--- src/rtl/ctrl_count_block_if.sv ---
`default_nettype none
// ============================================================================
//  Module      : ctrl_count_block_if
//  Description : Handshake/bus bundle between the block-count sequencer, the
//                interpolation datapath and the block-count register.
//  Revision    : 1.0 - initial release
// ============================================================================
interface ctrl_count_block_if;
    logic       START;      // run request
    logic       BLK_DONE;   // datapath finished current block
    logic [3:0] COUNT_IN;   // signed read-back of the block-count register
    logic       COUNT_WE;   // block-count register write enable
    logic [3:0] COUNT_OUT;  // signed write data to the block-count register
    logic       BLK_START;  // one-cycle block kick
    logic       BUSY;       // run in progress
    logic       DONE;       // one-cycle end-of-run pulse

    // Sequencer side
    modport master (
        input  START,
        input  BLK_DONE,
        input  COUNT_IN,
        output COUNT_WE,
        output COUNT_OUT,
        output BLK_START,
        output BUSY,
        output DONE
    );

    // Environment side (datapath, register, run requester)
    modport slave (
        output START,
        output BLK_DONE,
        output COUNT_IN,
        input  COUNT_WE,
        input  COUNT_OUT,
        input  BLK_START,
        input  BUSY,
        input  DONE
    );
endinterface
`default_nettype wire

--- src/rtl/ctrl_count_block.sv ---
`default_nettype none
// ============================================================================
//  Module      : ctrl_count_block
//  Description : Block-count sequencer. Clears the block-count register, then
//                for each block issues BLK_START, waits for BLK_DONE and
//                writes back count+1, pulsing DONE after the last block.
//                Moore machine; every output is a register updated together
//                with the state, so outputs always reflect the current state.
//  Revision    : 1.0 - initial release
// ============================================================================
module ctrl_count_block #(
    parameter int NUM_BLOCKS = 8    // 1..8, count register is signed 4-bit
) (
    input  wire                        CLK,
    input  wire                        RST_SYNC_N,
    ctrl_count_block_if.master         bus
);

    // Index of the last block; register values at or above this end the run,
    // which also covers a corrupted register holding a too-large value.
    localparam logic signed [3:0] c_last_idx = 4'(NUM_BLOCKS - 1);

    typedef enum logic [2:0] {
        S_IDLE   = 3'd0,
        S_CLEAR  = 3'd1,
        S_ISSUE  = 3'd2,
        S_WAIT   = 3'd3,
        S_INCR   = 3'd4,
        S_FINISH = 3'd5
    } state_t;

    state_t     r_state;
    logic       r_count_we;
    logic [3:0] r_count_out;
    logic       r_blk_start;
    logic       r_busy;
    logic       r_done;

    wire        w_is_last = ($signed(bus.COUNT_IN) >= c_last_idx);

    // State and registered Moore outputs; outputs are loaded with the decode
    // of the state being entered, so they line up with r_state exactly.
    always_ff @(posedge CLK) begin
        if (!RST_SYNC_N) begin
            r_state     <= S_IDLE;
            r_count_we  <= 1'b0;
            r_count_out <= 4'd0;
            r_blk_start <= 1'b0;
            r_busy      <= 1'b0;
            r_done      <= 1'b0;
        end else begin
            r_count_we  <= 1'b0;
            r_count_out <= 4'd0;
            r_blk_start <= 1'b0;
            r_busy      <= 1'b1;
            r_done      <= 1'b0;
            case (r_state)
                S_IDLE: begin
                    if (bus.START) begin
                        r_state    <= S_CLEAR;
                        r_count_we <= 1'b1;
                    end else begin
                        r_busy     <= 1'b0;
                    end
                end
                S_CLEAR: begin
                    r_state     <= S_ISSUE;
                    r_blk_start <= 1'b1;
                end
                S_ISSUE: begin
                    r_state <= S_WAIT;
                end
                S_WAIT: begin
                    if (bus.BLK_DONE) begin
                        if (w_is_last) begin
                            r_state <= S_FINISH;
                            r_done  <= 1'b1;
                        end else begin
                            // Register is untouched until this write, so the
                            // value read here is the one INCR would see.
                            r_state     <= S_INCR;
                            r_count_we  <= 1'b1;
                            r_count_out <= bus.COUNT_IN + 4'd1;
                        end
                    end
                end
                S_INCR: begin
                    r_state     <= S_ISSUE;
                    r_blk_start <= 1'b1;
                end
                S_FINISH: begin
                    r_state <= S_IDLE;
                    r_busy  <= 1'b0;
                end
                default: begin
                    r_state <= S_IDLE;
                    r_busy  <= 1'b0;
                end
            endcase
        end
    end

    assign bus.COUNT_WE  = r_count_we;
    assign bus.COUNT_OUT = r_count_out;
    assign bus.BLK_START = r_blk_start;
    assign bus.BUSY      = r_busy;
    assign bus.DONE      = r_done;

endmodule
`default_nettype wire
--- src/flat_wrapper.sv ---
// flat-port wrapper written by rule: the top's interface ports become plain ports
module ctrl_count_block_flat 
#(
    parameter int NUM_BLOCKS = 8                                           
)
  (CLK, RST_SYNC_N, bus_START, bus_BLK_DONE, bus_COUNT_IN, bus_COUNT_WE, bus_COUNT_OUT, bus_BLK_START, bus_BUSY, bus_DONE);
  ctrl_count_block_if bus_i ();
  input  wire CLK;
  input  wire RST_SYNC_N;
  input wire logic [$bits(bus_i.START)-1:0] bus_START;
  input wire logic [$bits(bus_i.BLK_DONE)-1:0] bus_BLK_DONE;
  input wire logic [$bits(bus_i.COUNT_IN)-1:0] bus_COUNT_IN;
  output wire logic [$bits(bus_i.COUNT_WE)-1:0] bus_COUNT_WE;
  output wire logic [$bits(bus_i.COUNT_OUT)-1:0] bus_COUNT_OUT;
  output wire logic [$bits(bus_i.BLK_START)-1:0] bus_BLK_START;
  output wire logic [$bits(bus_i.BUSY)-1:0] bus_BUSY;
  output wire logic [$bits(bus_i.DONE)-1:0] bus_DONE;
  assign bus_i.START = bus_START;
  assign bus_i.BLK_DONE = bus_BLK_DONE;
  assign bus_i.COUNT_IN = bus_COUNT_IN;
  assign bus_COUNT_WE = bus_i.COUNT_WE;
  assign bus_COUNT_OUT = bus_i.COUNT_OUT;
  assign bus_BLK_START = bus_i.BLK_START;
  assign bus_BUSY = bus_i.BUSY;
  assign bus_DONE = bus_i.DONE;
  ctrl_count_block #(.NUM_BLOCKS(NUM_BLOCKS)) u_core (.CLK(CLK), .RST_SYNC_N(RST_SYNC_N), .bus(bus_i));
endmodule
--- config.mk ---
export PLATFORM = ihp-sg13g2
export DESIGN_NAME = ctrl_count_block_flat
export DESIGN_NICKNAME = d
export VERILOG_FILES = /design/src/rtl/ctrl_count_block_if.sv /design/src/rtl/ctrl_count_block.sv /design/src/flat_wrapper.sv
export SDC_FILE = /design/constraint.sdc
export NUM_CORES = 1
export LEC_CHECK = 0
export CORE_AREA = 18 18 81 84
export CTS_CLUSTER_SIZE = 6
export DETAILED_ROUTE_END_ITERATION = 10
export DIE_AREA = 0 0 99 102
export DONT_BUFFER_PORTS = 1
export MAX_ROUTING_LAYER = Metal4
export PLACE_DENSITY = 0.42
export SYNTH_ARGS = -nofsm -noshare
export SYNTH_HDL_FRONTEND = slang
export SYNTH_SLANG_ARGS = --single-unit
--- constraint.sdc ---
create_clock -name CLK -period 0.9 [get_ports CLK]
set_clock_uncertainty 0.05 [all_clocks]
set_input_delay 0.135 -clock CLK [delete_from_list [all_inputs] [get_ports CLK]]
set_output_delay 0.135 -clock CLK [all_outputs]
set_load 0.02 [all_outputs]
==> metrics, run 1 <==
# port buffers 0; Post-Synthesis Cells 44; Clock Latency Late Sink 0.16 ns; worst ir drop on vdd 3.01 mV; Via Count 326; Tmin final 0.813 ns; Synth cell types 19; layout cell share with drive strength beyond 1 0.0794; Hold Vio Cnt, Final 0; die area 10100 um^2; power share of the sequential group 0.750; GRT overflow 0; max cap viols 0; IO Pins 16; Routed Wire Length 1370 um; slowest CP cell dfrbpq_1; Clock Power Share 0.186; leakage dissipation 187 nW; status completed; total track usage 0.0291; Row Count 17; synthesized cell area around 870 um^2; simple-gate portion of the synthesized area 0.234; final setup violation count 0; core area 4010 um^2; Max clock buf depth 2; crit-path cells and3_1 > nand2_2 > nor3_1; largest net degree at the start of global routing 9; CTS tree done; fin nets 72; number of synthesized register bits 11; htree depth 1; Fmax achieved roughly 1200 MHz; worst reg2reg setup slack 0.09 ns; CP Max Fanout 8; final instance area approximately 1000 um^2; post-CTS sizing 0; DRC viols 0; WP data required 0.88 ns; n_diodes 0; syn avg cell area 19.7 um^2; worst setup path class reg -> reg; power per cell area between 800 and 900 nW/um^2; Slew Limit Fails 0; multiplexer area fraction after synthesis 0; Ys Warns 1; CTS root buffer buf_2; routed len/inst 21.7 um; XOR/XNOR Fraction of Synth Area 0.0502; most frequent cells in the layout 11 x dfrbpq_1, 11 x tiehi, 5 x o21ai_1, 4 x dlygate4sd3_1; filler cell count around 280; part of the cycle the worst path needs 0.903; die width 99 um; Worst Path Buf+Inv 0; post-route core utilization 0.261; setup TNS 0 ns; post-synthesis compound-gate area fraction 0.0732; Post-DP Area 947 um^2; initial antenna violation count 0; Die Y-Extent 102 um; Yosys top cell by area dfrbpq_1; largest cells by area after synthesis dfrbpq_1 62%, o21ai_1 5.2%, and3_1 4.4%; Synth top area share 0.621; antenna-violating nets left 0; switching portion of total power 0.156; measured slew at the worst slew-check pin 0.161 ns; HP Class in -> reg; vias in the first global route 319; TritonCTS Buffers 3; initial DRC count 7; RSZ-0062 raised after global routing no; pins over their fanout limit 0; max incr delay on CP 0.26 ns; Comb pwr share 0.064; Placer Congestion 0.533; Pint 0.000785 W; crit-path leading delay family simple AND/OR/NAND/NOR gates; Rel. slew slack 0.936; Well Taps 0; first-pass GRT wire length 2150 um; main combinational cell family by area after synthesis simple AND/OR/NAND/NOR gates; NetSw 0.000145 W; # clock sinks 11; synthesis-to-layout area growth 20.5%; DRT Pass-1 Iters 3; Vias/cell slightly above 5; launching element type of the critical path flop; CTS clk-pin slew, worst paths 0.07 ns; Worst EP arrival 0.80 ns; post-synthesis sequential area ratio 0.621; CP Capture Type flop; Detail Placement HPWL 1030 um; initial core utilization 0.216
synth_stat cells, drive strengths merged:
cell / n
dfrbpq: 11
o21ai: 5
and3: 3
nor2: 3
nor2b: 3
a21oi: 2
inv: 2
nand2: 2
nand2b: 2
nor3: 2
xnor2: 2
and2: 1
and4: 1
nand3: 1
or3: 1
or4: 1
tiehi: 1
xor2: 1
sequential cells by signal, indices dropped and copies added (netlist names):
| signal | flops |
|---|---|
| u_core.bus.BLK_START | 1 |
| u_core.bus.BUSY | 1 |
| u_core.bus.COUNT_OUT | 4 |
| u_core.bus.COUNT_WE | 1 |
| u_core.bus.DONE | 1 |
| u_core.r_state | 3 |
what timing repair did:
action / 4_1_cts / 5_1_grt
hold endpoints to repair: 4 / 1
setup buffers: 0 / 0
hold buffers: 3 / 1
worst paths after layout:
path,startpoint,to,depth (start not counted)
worst min register to register,u_core.r_state[1],u_core.bus.BLK_START,1
worst min-delay path,RST_SYNC_N,u_core.bus.BLK_START,2
worst max-delay path,u_core.r_state[1],u_core.bus.DONE,3
worst max register to register,u_core.r_state[1],u_core.bus.DONE,3
power groups by stage:
stage	sequential, W	combinational (W)	clock (W)
floorplan	0.000711	0.0000379	0
global placement	0.000711	0.0000474	0
detailed placement	0.000711	0.0000471	0
CTS	0.000698	0.0000563	0.000184
global route	0.000698	0.0000663	0.000207
finish	0.000698	0.0000591	0.000173
layout make-up:
cell class	count	area [um^2]	area share
inverter	2	10.9	0.0104
clock inverter	1	5.44	0.00521
tie	11	79.8	0.0764
sequential	11	539	0.516
clock buffer	3	27.2	0.0260
timing repair buffer	5	72.6	0.0694
multi-input combinational	30	310	0.297
per-layer routing:
layer   vias to the layer above  wire length, um  global-route usage
Metal2                      138              871              0.0630
Metal3                        4              461              0.0253
Metal4                        0               33                   0
Metal5                        -                0                   -
Metal1                      184                -                   -
metrics by stage:
stage / worst slack (ns) / total power, W / hold slack [ns] / instances
floorplan: 0.155 / 0.000749 / 0.141 / 54
global placement: 0.131 / 0.000759 / 0.148 / 55
detailed placement: 0.104 / 0.000759 / 0.147 / 55
CTS: 0.0772 / 0.000938 / 0.00360 / 62
global route: 0.0255 / 0.000972 / 0.00274 / 63
finish: 0.0869 / 0.000930 / 0.0134 / 63
cells by family (layout without fill, tap and decap cells):
family / count (synthesis) / in the layout
AND/OR/NAND/NOR: 20 / 20
XOR/XNOR: 3 / 3
AO/OA/AOI/OAI: 7 / 7
other: 1 / 11
flip-flops: 11 / 11
buffers and inverters: 2 / 11
(Power assumes the default switching activity.)
==> inputs of run 2 (changes only) <==
RECOVER_POWER = 100   (was default)
clock period = 0.8 ns   (was 0.9 ns; I/O delays follow)
==> run 2 against run 1 <==
  * Clock power grew 12%
  * Power grew 14%
  * Count of clock-buffer cells in the layout is the same
  * Largest cell class unchanged
  * Critical path depth is the same
  * Critical path type unchanged
  * Largest power group unchanged
==> metrics, run 2 (synthesized netlist as in run 1, its figures left out) <==
status completed; initial core utilization 0.216; CP Capture Type flop; CTS root buffer buf_2; crit-path cells buf_1 > or3_1 > and3_1; first-pass GRT wire length 2120 um; launching element type of the critical path flop; TritonCTS Buffers 3; fin nets 77; max incr delay on CP about 0.22 ns; min setup slack post-route 0.0453 ns; Worst EP arrival around 0.76 ns; Tot Pwr 0.00106 W; synthesis-to-layout area growth 27.0%; # clock sinks 11; filler cell count 280; crit-path leading delay family flip-flops; Hold Vio Cnt, Final 0; Slew Limit Fails 0; n_diodes 0; Die Y-Extent 102 um; leakage dissipation between 150 and 200 nW; routed len/inst 20.9 um; measured slew at the worst slew-check pin 0.138 ns; total track usage 0.0284; Row Count 17; Max clock buf depth 2; CTS tree done; WP data required approximately 0.8 ns; slowest CP cell dfrbpq_1; Clock Latency Late Sink 0.16 ns; largest net degree at the start of global routing 8; Routed Wire Length around 1400 um; core area 4010 um^2; max cap viols 0; die area a little over 10000 um^2; pins over their fanout limit 0; CP Max Fanout 5; Worst Path Buf+Inv 1; most common cell after layout, fill and taps aside tiehi; Reg area 543 um^2; initial antenna violation count 0; Placer Congestion between 0.5 and 0.6; number of setup buffers added after CTS 0; multi-input combinational cell area slightly above 300 um^2; CTS clk-pin slew, worst paths 0.06 ns; Tmin final 0.755 ns; Via Count 337; Fmax achieved 1320 MHz; vias in the first global route roughly 320; GRT overflow 0; layout cell share with drive strength beyond 1 0.118; HP Class in -> reg; initial DRC count 12; IO Pins 16; part of the cycle the worst path needs 0.943; antenna-violating nets left 0; Well Taps 0; Post-Place Setup Slack approximately 0.019 ns; DRT Pass-1 Iters 4; # port buffers 0; worst setup path class reg -> reg; die width about 99 um; final setup violation count 0; power per cell area about 970 nW/um^2; htree depth 1; Detail Placement HPWL roughly 1100 um; worst ir drop on vdd 3.24 mV; most frequent cells in the layout 11 x tiehi, 9 x dfrbpq_1, 5 x o21ai_1, 5 x dlygate4sd3_1, 4 x buf_1; Vias/cell 4.96; Largest register FFs 4; Rel. slew slack 0.945; DRC viols 0
run 2: cell types whose count changed in the layout (fill, tap and decap cells not counted):
cell / change
buf_1: +3
dfrbpq_2: +2
dfrbpq_1: -2
dlygate4sd3_1: +1
buf_4: +1
run 2: worst paths after layout:
check | end | from | cells past startpoint | slack (ns)
hold reg to reg | u_core.bus.COUNT_WE | u_core.r_state[2] | 2 | 0.31
setup / recovery | u_core.r_state[1] | u_core.r_state[2] | 3 | 0.05
hold / removal | u_core.bus.COUNT_OUT[2] | bus_COUNT_IN[2] | 2 | 0.04
setup reg to reg | u_core.r_state[1] | u_core.r_state[2] | 3 | 0.05
run 2: layout make-up:
class                           instances  area share
Clock buffer                            3      0.0247
Clock inverter                          1     0.00494
Inverter                                2     0.00988
Multi-Input combinational cell         30       0.282
Sequential cell                        11       0.493
Tie cell                               11      0.0725
Timing Repair Buffer                   10       0.114
run 2: repair_timing:
| item | 4_1_cts | 5_1_grt |
|---|---|---|
| resized for setup | 1 | 3 |
| endpoints found under the setup margin | 1 | 2 |
| hold buffers | 3 | 2 |
| pin swaps | 0 | 1 |
| hold endpoints to repair | 6 | 1 |
run 2: layer usage:
layer,global-route usage,wire (um)
Metal2,0.0616,956
Metal3,0.0245,465
Metal4,0,0
Metal5,-,0
run 2: power breakdown:
part	switching, W	internal [W]
Combinational	0.0000349	0.0000474
Sequential	0.0000161	0.000770
Clock	0.000116	0.0000788
run 2: stage by stage:
step / TNS [ns] / hold WS [ns] / utilization / cell area [um^2] / cells
3_5_place_dp: 0 / 0.131 / 0.243 / 976 / 59
2_1_floorplan: 0 / 0.126 / - / 940 / 54
5_1_grt: -0.00253 / 0.0277 / 0.275 / 1100 / 68
4_1_cts: 0 / 0.00163 / 0.264 / 1060 / 66
6_report: 0 / 0.0358 / 0.275 / 1100 / 68
3_3_place_gp: 0 / 0.133 / 0.243 / 976 / 59
==> inputs of run 3 (changes only) <==
--- a/config.mk
+++ b/config.mk
@@ -6,8 +6,8 @@
 export NUM_CORES = 1
 export LEC_CHECK = 0
-export CORE_AREA = 18 18 81 84
+export CORE_AREA = 20 20 83 86
 export CTS_CLUSTER_SIZE = 6
 export DETAILED_ROUTE_END_ITERATION = 10
-export DIE_AREA = 0 0 99 102
+export DIE_AREA = 0 0 103 106
 export DONT_BUFFER_PORTS = 1
 export MAX_ROUTING_LAYER = Metal4
==> constraint.sdc (replaced) <==
create_clock -name CLK -period 0.8 [get_ports CLK]
set_clock_uncertainty 0.05 [all_clocks]
set_input_delay 0 -clock CLK [delete_from_list [all_inputs] [get_ports CLK]]
set_output_delay 0 -clock CLK [all_outputs]
set_load 0.02 [all_outputs]
==> run 3 against run 2 <==
  * Largest cell class unchanged
  * Core utilization is 3.6 points higher
  * Design area is 6.4% higher
  * Largest power group unchanged
  * First-iteration DRC count is 50% higher
==> metrics, run 3 (synthesized netlist as in run 1, its figures left out) <==
status completed; largest net degree at the start of global routing 8; routed len/inst 20.4 um; RSZ-0062 raised after global routing yes; post-route core utilization 0.311; initial DRC count 18; Placer Congestion around 0.57; CP Launch Point u_core.r_state[0]; GRT overflow 0; die width between 100 and 150 um; first-pass GRT wire length 2380 um; DRC viols 0; CTS root buffer buf_2; Vias/cell 4.90; worst ir drop on vdd 1.73 mV; CP Max Fanout 6; launching element type of the critical path flop; TritonCTS Buffers 3; synthesis-to-layout area growth 35.1%; WP data required a little over 0.8 ns; htree depth 1; # port buffers 0; antenna-violating nets left 0; # clock sinks 11; Detail Placement HPWL roughly 1100 um; fin nets 81; Row Count 16; CP Capture Type flop; Largest register FFs 4; initial antenna violation count 0; final setup violation count 0; Min-Delay Startpoint bus_BLK_DONE; worst setup path class reg -> reg; total track usage 0.0306; Post-Place Setup Slack 0.0202 ns; Slew Limit Fails 0; Hold Vio Cnt, Final 0; CTS tree done; Clock Latency Late Sink 0.17 ns; core area 3770 um^2; Reg area approximately 540 um^2; Worst EP arrival 0.77 ns; Metal4 global-route usage 0; Fmax achieved 1320 MHz; layout cell share with drive strength beyond 1 0.153; power per cell area 919 nW/um^2; FF-to-FF Start u_core.r_state[0]; most frequent cells in the layout 11 x tiehi, 9 x dfrbpq_1, 8 x dlygate4sd3_1, 5 x o21ai_1, 5 x buf_1; Tmin final 0.758 ns; Post-DP Area 962 um^2; pins over their fanout limit 0; measured slew at the worst slew-check pin 0.137 ns; n_diodes 0; Tot Pwr 0.00108 W; multi-input combinational cell area ~320 um^2; Via Count 353; Rel. slew slack 0.945; HP Class in -> reg; Routed Wire Length 1470 um; Well Taps 0; CTS clk-pin slew, worst paths 0.07 ns; IO Pins 16; Metal3 GRT Util 0.0250; initial core utilization 0.230; filler cell count 266; vias in the first global route approximately 380; DRT Pass-1 Iters 2; max cap viols 0; leakage dissipation 165 nW; Die Y-Extent 106 um; final instance area ~1200 um^2; min setup slack post-route 0.0418 ns; die area about 11000 um^2; grt peak-use layer Metal2; Max clock buf depth 2; GR Util Metal2 0.0690; most common cell after layout, fill and taps aside tiehi; part of the cycle the worst path needs 0.948; setup TNS 0 ns
[run 3: changes by cell type in the layout (fill, tap and decap cells not counted), sizes merged]
cell	previous run	this run
dlygate4sd3	5	8
dlygate4sd2	0	1
[run 3: critical path: stages, from the launching register on]
cell and delay (ns):
dfrbpq_1 0.20, buf_1 0.12, or4_1 0.20, and3_1 0.08
[run 3: metal layers]
| metal | vias to the layer above | wire (um) |
|---|---|---|
| Metal1 | 203 | - |
| Metal4 | 0 | 13 |
| Metal2 | 146 | 956 |
| Metal5 | - | 0 |
| Metal3 | 4 | 498 |
[run 3: where the power goes]
group | switching, W | internal [W] | total [W]
clock | 0.000115 | 0.0000788 | 0.000194
sequential | 0.0000175 | 0.000769 | 0.000786
combinational | 0.0000373 | 0.0000594 | 0.0000967
total | 0.000170 | 0.000907 | 0.00108
[run 3: path summary, 6_finish.rpt]
path | slack (ns) | to | cells past startpoint
max | 0.04 | u_core.bus.BUSY | 3
min | 0.02 | u_core.r_state[0] | 3
max reg2reg | 0.04 | u_core.bus.BUSY | 3
min reg2reg | 0.26 | u_core.bus.BLK_START | 1
[run 3: through the flow]
stage          hold WS (ns)  instances
6_report             0.0176         72
3_5_place_dp         0.0136         57
5_1_grt              0.0208         72
2_1_floorplan       0.00585         54
4_1_cts             0.00606         70
3_3_place_gp         0.0149         57
[run 3: cell type report]
class                           count  share of cell area
Clock buffer                        3              0.0232
Clock inverter                      1             0.00464
Inverter                            2             0.00929
Multi-Input combinational cell     30               0.277
Sequential cell                    11               0.463
Tie cell                           11              0.0681
Timing Repair Buffer               14               0.155
[run 3: what timing repair did]
item	CTS	global route
endpoints found under the setup margin	2	6
cloned	0	0
setup buffers	0	2
hold buffers	9	0
resized for setup	1	6
endpoints found under the hold margin	11	0
pin swaps	0	2
